[src/rtl/time_entry_buffer.sv]
// Keypad-to-timer front end: collects up to four BCD digits as MM:SS, normalizes
// seconds into minutes, parallel-loads the countdown timer and sequences run/pause/done.
module time_entry_buffer (
    input  logic       clk,
    input  logic       clear,
    input  logic       key_valid,
    input  logic [3:0] key_code,
    input  logic       start_key,
    input  logic       stop_key,
    input  logic       timer_zero,
    output logic [3:0] min_tens,
    output logic [3:0] min_units,
    output logic [3:0] sec_tens,
    output logic [3:0] sec_units,
    output logic       load_n,
    output logic       enab,
    output logic       done,
    output logic [2:0] digit_count
);

    localparam int unsigned DIG_W  = 4;
    localparam int unsigned CNT_W  = 3;
    localparam int unsigned ST_W   = 3;

    localparam logic [ST_W-1:0] ST_IDLE  = 3'd0;
    localparam logic [ST_W-1:0] ST_ENTRY = 3'd1;
    localparam logic [ST_W-1:0] ST_NORM  = 3'd2;
    localparam logic [ST_W-1:0] ST_LOAD  = 3'd3;
    localparam logic [ST_W-1:0] ST_RUN   = 3'd4;
    localparam logic [ST_W-1:0] ST_PAUSE = 3'd5;

    localparam logic [CNT_W-1:0] MAX_DIGITS = 3'd4;

    logic [ST_W-1:0]  state_q, state_d;
    logic [DIG_W-1:0] mt_q, mt_d;
    logic [DIG_W-1:0] mu_q, mu_d;
    logic [DIG_W-1:0] st_q, st_d;
    logic [DIG_W-1:0] su_q, su_d;
    logic [CNT_W-1:0] cnt_q, cnt_d;
    logic             load_n_q, load_n_d;
    logic             enab_q, enab_d;
    logic             done_q, done_d;

    // Input capture stage plus one-flop history per button
    logic             key_in_q, key_prev_q;
    logic             start_in_q, start_prev_q;
    logic             stop_in_q, stop_prev_q;
    logic [DIG_W-1:0] code_q;

    logic key_ev_c, start_ev_c, stop_ev_c;

    always_ff @(posedge clk or posedge clear) begin
        if (clear) begin
            key_in_q     <= 1'b0;
            key_prev_q   <= 1'b0;
            start_in_q   <= 1'b0;
            start_prev_q <= 1'b0;
            stop_in_q    <= 1'b0;
            stop_prev_q  <= 1'b0;
            code_q       <= '0;
        end else begin
            key_in_q     <= key_valid;
            key_prev_q   <= key_in_q;
            start_in_q   <= start_key;
            start_prev_q <= start_in_q;
            stop_in_q    <= stop_key;
            stop_prev_q  <= stop_in_q;
            code_q       <= key_code;
        end
    end

    // Events with priority stop > start > digit; codes 10-15 never count as a digit
    always_comb begin
        stop_ev_c  = stop_in_q & ~stop_prev_q;
        start_ev_c = start_in_q & ~start_prev_q & ~stop_ev_c;
        key_ev_c   = key_in_q & ~key_prev_q & ~stop_ev_c & ~start_ev_c
                     & (code_q < 4'd10);
    end

    always_ff @(posedge clk or posedge clear) begin
        if (clear) begin
            state_q  <= ST_IDLE;
            mt_q     <= '0;
            mu_q     <= '0;
            st_q     <= '0;
            su_q     <= '0;
            cnt_q    <= '0;
            load_n_q <= 1'b1;
            enab_q   <= 1'b0;
            done_q   <= 1'b0;
        end else begin
            state_q  <= state_d;
            mt_q     <= mt_d;
            mu_q     <= mu_d;
            st_q     <= st_d;
            su_q     <= su_d;
            cnt_q    <= cnt_d;
            load_n_q <= load_n_d;
            enab_q   <= enab_d;
            done_q   <= done_d;
        end
    end

    // Next state, buffer and strobes
    always_comb begin
        state_d  = state_q;
        mt_d     = mt_q;
        mu_d     = mu_q;
        st_d     = st_q;
        su_d     = su_q;
        cnt_d    = cnt_q;
        load_n_d = 1'b1;
        enab_d   = 1'b0;
        done_d   = 1'b0;

        case (state_q)
            ST_IDLE: begin
                if (key_ev_c) begin
                    mt_d    = mu_q;
                    mu_d    = st_q;
                    st_d    = su_q;
                    su_d    = code_q;
                    cnt_d   = 3'd1;
                    state_d = ST_ENTRY;
                end
            end

            ST_ENTRY: begin
                if (stop_ev_c) begin
                    mt_d    = '0;
                    mu_d    = '0;
                    st_d    = '0;
                    su_d    = '0;
                    cnt_d   = '0;
                    state_d = ST_IDLE;
                end else if (start_ev_c) begin
                    // Normalized value is registered on entry to NORM so the load
                    // inputs are settled for a full cycle ahead of the strobe.
                    if (st_q >= 4'd6) begin
                        if (mt_q == 4'd9 && mu_q == 4'd9) begin
                            st_d = 4'd5;
                            su_d = 4'd9;
                        end else begin
                            st_d = DIG_W'(st_q - 4'd6);
                            if (mu_q == 4'd9) begin
                                mu_d = '0;
                                mt_d = DIG_W'(mt_q + 4'd1);
                            end else begin
                                mu_d = DIG_W'(mu_q + 4'd1);
                            end
                        end
                    end
                    state_d = ST_NORM;
                end else if (key_ev_c && cnt_q < MAX_DIGITS) begin
                    mt_d  = mu_q;
                    mu_d  = st_q;
                    st_d  = su_q;
                    su_d  = code_q;
                    cnt_d = CNT_W'(cnt_q + 3'd1);
                end
            end

            ST_NORM: begin
                load_n_d = 1'b0;
                state_d  = ST_LOAD;
            end

            ST_LOAD: begin
                enab_d  = 1'b1;
                state_d = ST_RUN;
            end

            ST_RUN: begin
                if (timer_zero) begin
                    done_d  = 1'b1;
                    mt_d    = '0;
                    mu_d    = '0;
                    st_d    = '0;
                    su_d    = '0;
                    cnt_d   = '0;
                    state_d = ST_IDLE;
                end else if (stop_ev_c) begin
                    state_d = ST_PAUSE;
                end else begin
                    enab_d = 1'b1;
                end
            end

            ST_PAUSE: begin
                if (stop_ev_c) begin
                    mt_d    = '0;
                    mu_d    = '0;
                    st_d    = '0;
                    su_d    = '0;
                    cnt_d   = '0;
                    state_d = ST_IDLE;
                end else if (start_ev_c) begin
                    enab_d  = 1'b1;
                    state_d = ST_RUN;
                end
            end

            default: begin
                mt_d    = '0;
                mu_d    = '0;
                st_d    = '0;
                su_d    = '0;
                cnt_d   = '0;
                state_d = ST_IDLE;
            end
        endcase
    end

    assign min_tens    = mt_q;
    assign min_units   = mu_q;
    assign sec_tens    = st_q;
    assign sec_units   = su_q;
    assign digit_count = cnt_q;
    assign load_n      = load_n_q;
    assign enab        = enab_q;
    assign done        = done_q;

endmodule

[config.mk]
export PLATFORM = asap7
export DESIGN_NAME = time_entry_buffer
export DESIGN_NICKNAME = d
export VERILOG_FILES = /design/src/rtl/time_entry_buffer.sv
export SDC_FILE = /design/constraint.sdc
export NUM_CORES = 1
export LEC_CHECK = 0
export ABC_AREA = 0
export BUFFER_PORTS_ARGS = -buffer_cell BUFx4_ASAP7_75t_R
export CORE_ASPECT_RATIO = 0.75
export CORE_UTILIZATION = 40
export CORNER = WC
export DETAILED_ROUTE_END_ITERATION = 10
export PLACE_DENSITY = 0.65
export SETUP_SLACK_MARGIN = 15.0
export SLEW_MARGIN = 20
export SYNTH_ARGS = -nofsm -noshare
export SYNTH_HDL_FRONTEND = slang
export SYNTH_SLANG_ARGS = --single-unit
[constraint.sdc]
# times in ps, capacitances in fF
create_clock -name clk -period 640 [get_ports clk]
set_clock_uncertainty 15 [all_clocks]
set_input_delay 128 -clock clk [delete_from_list [all_inputs] [get_ports clk]]
set_output_delay 128 -clock clk [all_outputs]
set_load 0.5 [all_outputs]
==> results of run 1 <==
## final cells by class
cell class,count,area [sq um],share of cell area
flip-flops and latches,35,13.3,0.393
tie cells,35,1.53,0.0453
repair buffers,34,3.38,0.100
well taps,52,1.52,0.0449
clock buffers,6,0.539,0.0160
clock inverters,2,0.190,0.00561
multi-input cells,113,11.7,0.348
inverters,34,1.60,0.0475
## metal layers
layer / part of all wire / wire length [um] / vias up / global-route usage
M7: 0 / 0 / - / 0
M6: 0 / 0 / 0 / 0
M5: 0.027 / 14 / 0 / 0.0167
M4: 0.11 / 56 / 26 / 0.0256
M3: 0.42 / 220 / 150 / 0.0998
M2: 0.44 / 231 / 1119 / 0.168
M1: - / - / 759 / -
## path summary, 6_finish.rpt
kind                       slack, ps                        to                   start
setup / recovery                  70  sec_units[1]$_DFFE_PP0P_  state_q[1]$_DFFE_PP0P_
hold / removal                    35       code_q[2]$_DFF_PP0_             key_code[2]
setup reg to reg                  70  sec_units[1]$_DFFE_PP0P_  state_q[1]$_DFFE_PP0P_
hold reg to reg                   56      key_prev_q$_DFF_PP0_      key_in_q$_DFF_PP0_
max in group asynchronous        402   min_tens[1]$_DFFE_PP0P_                   clear
min in group asynchronous         64      start_in_q$_DFF_PP0_                   clear
## worst register-to-register path, stage delays in order (launching register included)
cell and delay, ps:
DFFASRHQNx1 133, AND3x1 86, AO21x2 78, AO221x1 85
BUFx2 71, NOR2x2 47, OAI21x1 26
## registers in the layout, indices dropped and copies added, names as in the netlist, 3 cells and up
signal,flops
min_tens,4
digit_count,3
state_q,3
sec_tens,4
sec_units,4
code_q,4
min_units,4
## power groups by stage
stage               combinational, mW  clock (mW)  sequential [mW]
floorplan                       0.137           0           0.0821
global placement                0.161           0           0.0843
detailed placement              0.160           0           0.0845
CTS                             0.161      0.0307           0.0830
global route                    0.169      0.0320           0.0843
finish                          0.161      0.0297           0.0831
## cells by family (layout without fill, tap and decap cells)
| group | count (synthesis) | in the layout | synth area share |
|---|---|---|---|
| compound gates | 61 | 61 | 0.243 |
| xor+xnor | 3 | 3 | 0.0175 |
| buf+inv | 41 | 76 | 0.0910 |
| flops | 35 | 35 | 0.481 |
| other cells | 1 | 35 | 0.00159 |
| simple gates | 49 | 49 | 0.166 |
## cell usage after synthesis (all sizes together), types with 5 or more instances
library cell,count,area [sq um]
DFFASRHQN,35,13.3
INV,34,1.59
AO21,21,1.85
OA21,12,1.22
OR3,10,0.875
AND3,9,0.802
NOR2,9,0.846
AO32,7,0.816
BUF,7,0.919
AND2,6,0.525
NAND2,6,0.525
AO221,5,0.729
## metrics by stage
step | worst slack (ps) | utilization | instance area [sq um] | cells
global route | 49.5 | 0.503 | 33.8 | 311
detailed placement | 80.0 | 0.492 | 33.0 | 303
finish | 70.4 | 0.503 | 33.8 | 311
floorplan | 163 | - | 29.0 | 224
CTS | 73.4 | 0.503 | 33.8 | 311
global placement | 94.1 | 0.492 | 33.0 | 303
==> impl_metrics.ini, run 1 <==
[pwr]
p_switching_mw = 0.111
finalPower_mw = 0.274
p_comb_frac = 0.588
irDropWorstVdd_uv = 1990
swShare = 0.404
clkPwrFrac = 0.108
seqPwrFrac = 0.303
p_leak_nw = 321
power_density_nw_per_um2 = 8110
p_int_mw = 0.163

[critical_path]
reg2reg_depth = 6
crit_path_max_fanout = 15
crit_type = flop to flop
cp_slowest_stage_delay_ps = 133
crit_family = compound AO/OA/AOI/OAI gates
path_depth = 6
crit_chain = AND3x1, AO21x2, AO221x1, BUFx2, NOR2x2, OAI21x1
required_ps = 675
start_kind = flop
path_buf_inv = 1
worst_path_max_delay_cell = DFFASRHQNx1
crit_arrival_ps = 605
critPathCaptureType = flop

[die]
io_pins = 32
dieArea_sq_um = 106
chipWidth_um = 11.6
start_util = 0.411
placement_rows = 26
die_h_um = 9.19
design.core.area_sq_um = 67.1

[clocking]
post-cts-setup-buffer-count = 0
cts_resized = 0
clockRootBuffer = BUFx2
clk_latency_ps = 80
clock_path_buffers = 2
cts-buffers-inserted = 5
cts_tree = done
cts.sinks = 35
clk_pin_slew_worst_paths_ps = 56
htreeDepth = 2
cts_hold_buf = 0

[synthesis]
synth_area_per_cell_sq_um = 0.145
synth_area_sq_um = 27.6
ys_seq_elements = 35
yosysSeqAreaShare = 0.481
ys.flop_type = DFFASRHQNx1
synth.distinct_cells = 33
syn_inst = 190
synthArstFlopShare = 1.00
ys.warnings.count = 1

[finish]
fin_nets = 268
num_antenna_cells = 0
syn_to_final_growth_pct = 22.5
layout_common_cells = DFFASRHQNx1, TIEHIx1, BUFx4
final_layout_size_suffix_gt1_frac = 0.290
fill_cells = 387

[drt]
avgViaCountPerCell = 6.60
drtAntennaViolNets = 0
routedWlPerCell_um = 1.68
drt_iter0_markers = 72
postRouteWirelength_um = 522
vias = 2054
post-route-drc-count = 0
first_pass_iters = 3

[sta]
hold_viol_final = 0
hold_ws_ps = 34.6
drv_slew = 0
rsz0062_at_grt = no
tns_ps = 0
relSlewSlack = 0.580
timing.fmax_mhz = 1760
finalWorstPathRequiredPeriod_ps = 570
period_share = 0.890
setup_violations = 0
tightest_slew_ps = 134

[global_routing]
grt_start_max_net_pins = 21
grt-ovfl-total = 0
grt.total_usage = 0.0626
grt_pass1_vias = 1799
grt_pass1_wl_um = 863

[worst_hold_path]
min_path_type = input port to flop
hold_path_depth = 1

[outcome]
status = complete, no violations

[placed_design]
place.gp.congestion = 0.600
dp_hpwl_um = 405
port_buffers = 31

[job]
maxCapViolations = 0
No activity file was read; power rests on OpenSTA's default activity.
==> run 2: changes to the inputs <==
Settings changed: CORE_UTILIZATION 40 to 45, CTS_CLUSTER_SIZE from default to 12, PLACE_DENSITY 0.65 to 0.71.
==> impl_metrics.ini, run 2 (same netlist as run 1, synthesis figures left out) <==
[drt]
drt_iter0_markers = 37
avgViaCountPerCell = 6.69
dr_wl_m3_um = 242
first_pass_iters = 2
drtAntennaViolNets = 0
post-route-drc-count = 0
routedWlPerCell_um = 1.71
postRouteWirelength_um = 525
dr_wl_m4_um = 55
vias = 2053
wl_m2_um = 214

[clocking]
cts-buffers-inserted = 5
clockRootBuffer = BUFx2
clk_pin_slew_worst_paths_ps = 55
cts_hold_buf = 0
cts.sinks = 35
post-cts-setup-buffer-count = 0
htreeDepth = 2
cts_resized = 0
cts_tree = done
clock_path_buffers = 2
clk_latency_ps = 79

[sta]
setup_violations = 0
tightest_slew_ps = 188
tns_ps = 0
timing.fmax_mhz = 1680
drv_slew = 0
relSlewSlack = 0.413
hold_viol_final = 0
finalWorstPathRequiredPeriod_ps = 594
rsz0062_at_grt = no
period_share = 0.928

[finish]
fin_nets = 268
final_layout_size_suffix_gt1_frac = 0.290
layout_common_cells = DFFASRHQNx1, TIEHIx1, BUFx4
fill_cells = 328
ff_latch_area_sq_um = 13.3
fin_util = 0.577
syn_to_final_growth_pct = 21.6
multi_input_comb_area_sq_um = 11.7
num_antenna_cells = 0

[critical_path]
start_kind = flop
crit_arrival_ps = 627
rr_startpoint = state_q[0]$_DFFE_PP0P_
required_ps = 673
critPathCaptureType = flop
cp-startpoint = state_q[0]$_DFFE_PP0P_
crit_type = flop to flop
crit_path_max_fanout = 15

[placed_design]
place.gp.congestion = 0.552
port_buffers = 31
dp_hpwl_um = 401

[worst_hold_path]
min_path_type = input port to flop
holdCritStartpoint = start_key

[global_routing]
grt.total_usage = 0.0693
grt_pass1_wl_um = 859
grt-ovfl-total = 0
grt_start_max_net_pins = 19
grt_pass1_vias = 1847

[job]
maxCapViolations = 0

[die]
start_util = 0.474
io_pins = 32
die_h_um = 8.78
design.core.area_sq_um = 58.1
dieArea_sq_um = 96.8
chipWidth_um = 11.0
placement_rows = 24

[pwr]
p_leak_nw = 318
irDropWorstVdd_uv = 2310
power_density_nw_per_um2 = 8060

[outcome]
status = complete, no violations
[run 2: cell types whose count changed in the layout (fill, tap and decap cells not counted), sizes merged]
cell / before / now
BUF: 40 / 39
INV: 36 / 37
[run 2: layer usage]
layer | track usage | vias to the layer above | part of all wire
M5 | 0.0171 | 0 | 0.023
M3 | 0.126 | 156 | 0.46
M7 | 0 | - | 0
M6 | 0 | 0 | 0
M4 | 0.0262 | 26 | 0.10
M1 | - | 759 | -
M2 | 0.170 | 1112 | 0.41
[run 2: metrics by stage]
step	total power, mW	setup slack [ps]	cells	cell area [sq um]	hold WS, ps
detailed placement	0.245	56.4	299	32.9	58.5
finish	0.270	46.0	307	33.5	36.0
CTS	0.271	46.9	307	33.5	34.7
global placement	0.244	71.3	299	32.9	57.7
global route	0.282	22.8	307	33.5	28.0
floorplan	0.220	163	224	29.0	56.8
[run 2: report_power, final]
group	internal [mW]	switching [mW]	leakage, nW
combinational	0.0841	0.0767	229
clock	0.00803	0.0184	8.25
sequential	0.0674	0.0153	80.3
[run 2: final timing paths]
kind | end | slack (ps) | cells past startpoint
min in group asynchronous | start_in_q$_DFF_PP0_ | 64 | 2
worst min-delay path | start_in_q$_DFF_PP0_ | 36 | 1
worst max register to register | sec_tens[2]$_DFFE_PP0P_ | 46 | 6
worst max-delay path | sec_tens[2]$_DFFE_PP0P_ | 46 | 6
max in group asynchronous | digit_count[1]$_DFFE_PP0P_ | 404 | 3
worst min register to register | key_prev_q$_DFF_PP0_ | 57 | 1
[run 2: final cells by class]
type	count	share of cell area
clock buffers	5	0.0109
clock inverters	3	0.00696
inverters	34	0.0478
multi-input cells	113	0.350
flip-flops and latches	35	0.396
well taps	48	0.0418
tie cells	35	0.0457
repair buffers	34	0.101
[run 2: critical path: stages, from the launching register on]
cell,delay [ps]
DFFASRHQNx1,111
INVx2,31
AND3x1,80
AO21x2,80
AO221x1,138
NOR2x1,73
AOI22x1,32
==> run 3: changes to the inputs <==
Settings changed: CORE_MARGIN from default to 2, RECOVER_POWER from default to 100.
==> impl_metrics.ini, run 3 (same netlist as run 1, synthesis figures left out) <==
[outcome]
status = complete, no violations

[clocking]
cts_resized = 0
cts_tree = done
clock_path_buffers = 2
cts-buffers-inserted = 5
post-cts-setup-buffer-count = 0
clockRootBuffer = BUFx2
cts.sinks = 35
clk_pin_slew_worst_paths_ps = 55
clk_latency_ps = 81
cts_hold_buf = 0
htreeDepth = 2

[sta]
hold_viol_final = 0
period_share = 0.917
rsz0062_at_grt = no
hold_ws_ps = 34.0
setup_violations = 0
tightest_slew_ps = 250
drv_slew = 0
timing.fmax_mhz = 1700
relSlewSlack = 0.218
finalWorstPathRequiredPeriod_ps = 587
tns_ps = 0

[finish]
fill_cells = 344
fin_cells = 307
syn_to_final_growth_pct = 21.7
num_antenna_cells = 0
fin_area_sq_um = 33.5
layout_common_cells = DFFASRHQNx1, TIEHIx1, INVx1
fin_nets = 268
final_layout_size_suffix_gt1_frac = 0.266

[pwr]
p_leak_nw = 318
swShare = 0.404
finalPower_mw = 0.274
p_switching_mw = 0.111
irDropWorstVdd_uv = 2070
power_density_nw_per_um2 = 8180
clkPwrFrac = 0.113
seqPwrFrac = 0.302
p_int_mw = 0.163
p_comb_frac = 0.586

[global_routing]
grt_pass1_vias = 1763
grt-ovfl-total = 0
grt.total_usage = 0.0488
grt_pass1_wl_um = 880
grt_start_max_net_pins = 19

[critical_path]
start_kind = flop
rr_startpoint = state_q[0]$_DFFE_PP0P_
reg2reg_depth = 7
crit_arrival_ps = 622
critPathCaptureType = flop
crit_path_max_fanout = 15
required_ps = 675
r2r_setup_slack_ps = 53
r2r_end = sec_units[1]$_DFFE_PP0P_
crit_type = flop to flop

[drt]
dr.max_layer_used = M5
dr_wl_m4_um = 59
vias = 2036
avgViaCountPerCell = 6.63
routedWlPerCell_um = 1.84
dr_wl_m3_um = 248
post-route-drc-count = 0
first_pass_iters = 4
postRouteWirelength_um = 564
drtAntennaViolNets = 0
drt_iter0_markers = 87
wl_m2_um = 238

[placed_design]
dp_hpwl_um = 447
place_area_sq_um = 32.9
place.gp.congestion = 0.583
port_buffers = 31
placedCellCount = 299

[die]
dieArea_sq_um = 140
design.core.area_sq_um = 58.1
placement_rows = 24
die_h_um = 10.8
chipWidth_um = 13.0
start_util = 0.474
io_pins = 32

[worst_hold_path]
hold_path_depth = 1
min_path_type = input port to flop
hold_path_end = stop_in_q$_DFF_PP0_
holdCritStartpoint = stop_key

[job]
maxCapViolations = 0
## run 3: how the worst max path moves through the flow
stage | end | slack (ps) | startpoint
detailed placement | sec_units[1]$_DFFE_PP0P_ | 88 | state_q[0]$_DFFE_PP0P_
floorplan | sec_units[1]$_DFFE_PP0P_ | 163 | state_q[1]$_DFFE_PP0P_
CTS | sec_units[1]$_DFFE_PP0P_ | 77 | state_q[0]$_DFFE_PP0P_
global route | sec_units[1]$_DFFE_PP0P_ | 26 | state_q[0]$_DFFE_PP0P_
finish | sec_units[1]$_DFFE_PP0P_ | 53 | state_q[0]$_DFFE_PP0P_
global placement | sec_units[1]$_DFFE_PP0P_ | 96 | state_q[0]$_DFFE_PP0P_
## run 3: per-stage QoR
step | setup slack [ps] | util
detailed placement | 87.8 | 0.567
global placement | 95.7 | 0.567
CTS | 76.9 | 0.580
finish | 53.2 | 0.577
global route | 25.7 | 0.577
floorplan | 163 | -
## run 3: cell type report
type                            count  area (sq um)  share of cell area
Tap cell                           48          1.40              0.0417
Multi-Input combinational cell    113          11.7               0.348
Clock buffer                        6         0.569              0.0170
Timing Repair Buffer               34          3.38               0.101
Tie cell                           35          1.53              0.0457
Clock inverter                      2         0.175             0.00522
Inverter                           34          1.53              0.0457
Sequential cell                    35          13.3               0.396
## run 3: power groups by stage
stage | combinational [mW] | clock, mW | sequential (mW)
6_report | 0.161 | 0.0310 | 0.0827
5_1_grt | 0.169 | 0.0329 | 0.0838
4_1_cts | 0.162 | 0.0313 | 0.0831
3_5_place_dp | 0.161 | 0 | 0.0846
3_3_place_gp | 0.161 | 0 | 0.0842
2_1_floorplan | 0.137 | 0 | 0.0821
## run 3: per-layer routing
metal / global-route usage / vias to the layer above
M6: 0 / 0
M4: 0.0200 / 28
M5: 0.0138 / 0
M1: - / 759
M7: 0 / -
M2: 0.120 / 1108
M3: 0.0857 / 141
## run 3: critical path, cell delays in order, from the launching register on
cell and delay [ps]:
DFFASRHQNx1 103, INVx1 42, AND3x1 81, AO21x2 77, AO221x1 85, BUFx2 67
NOR2x1 55, OAI21x1 28
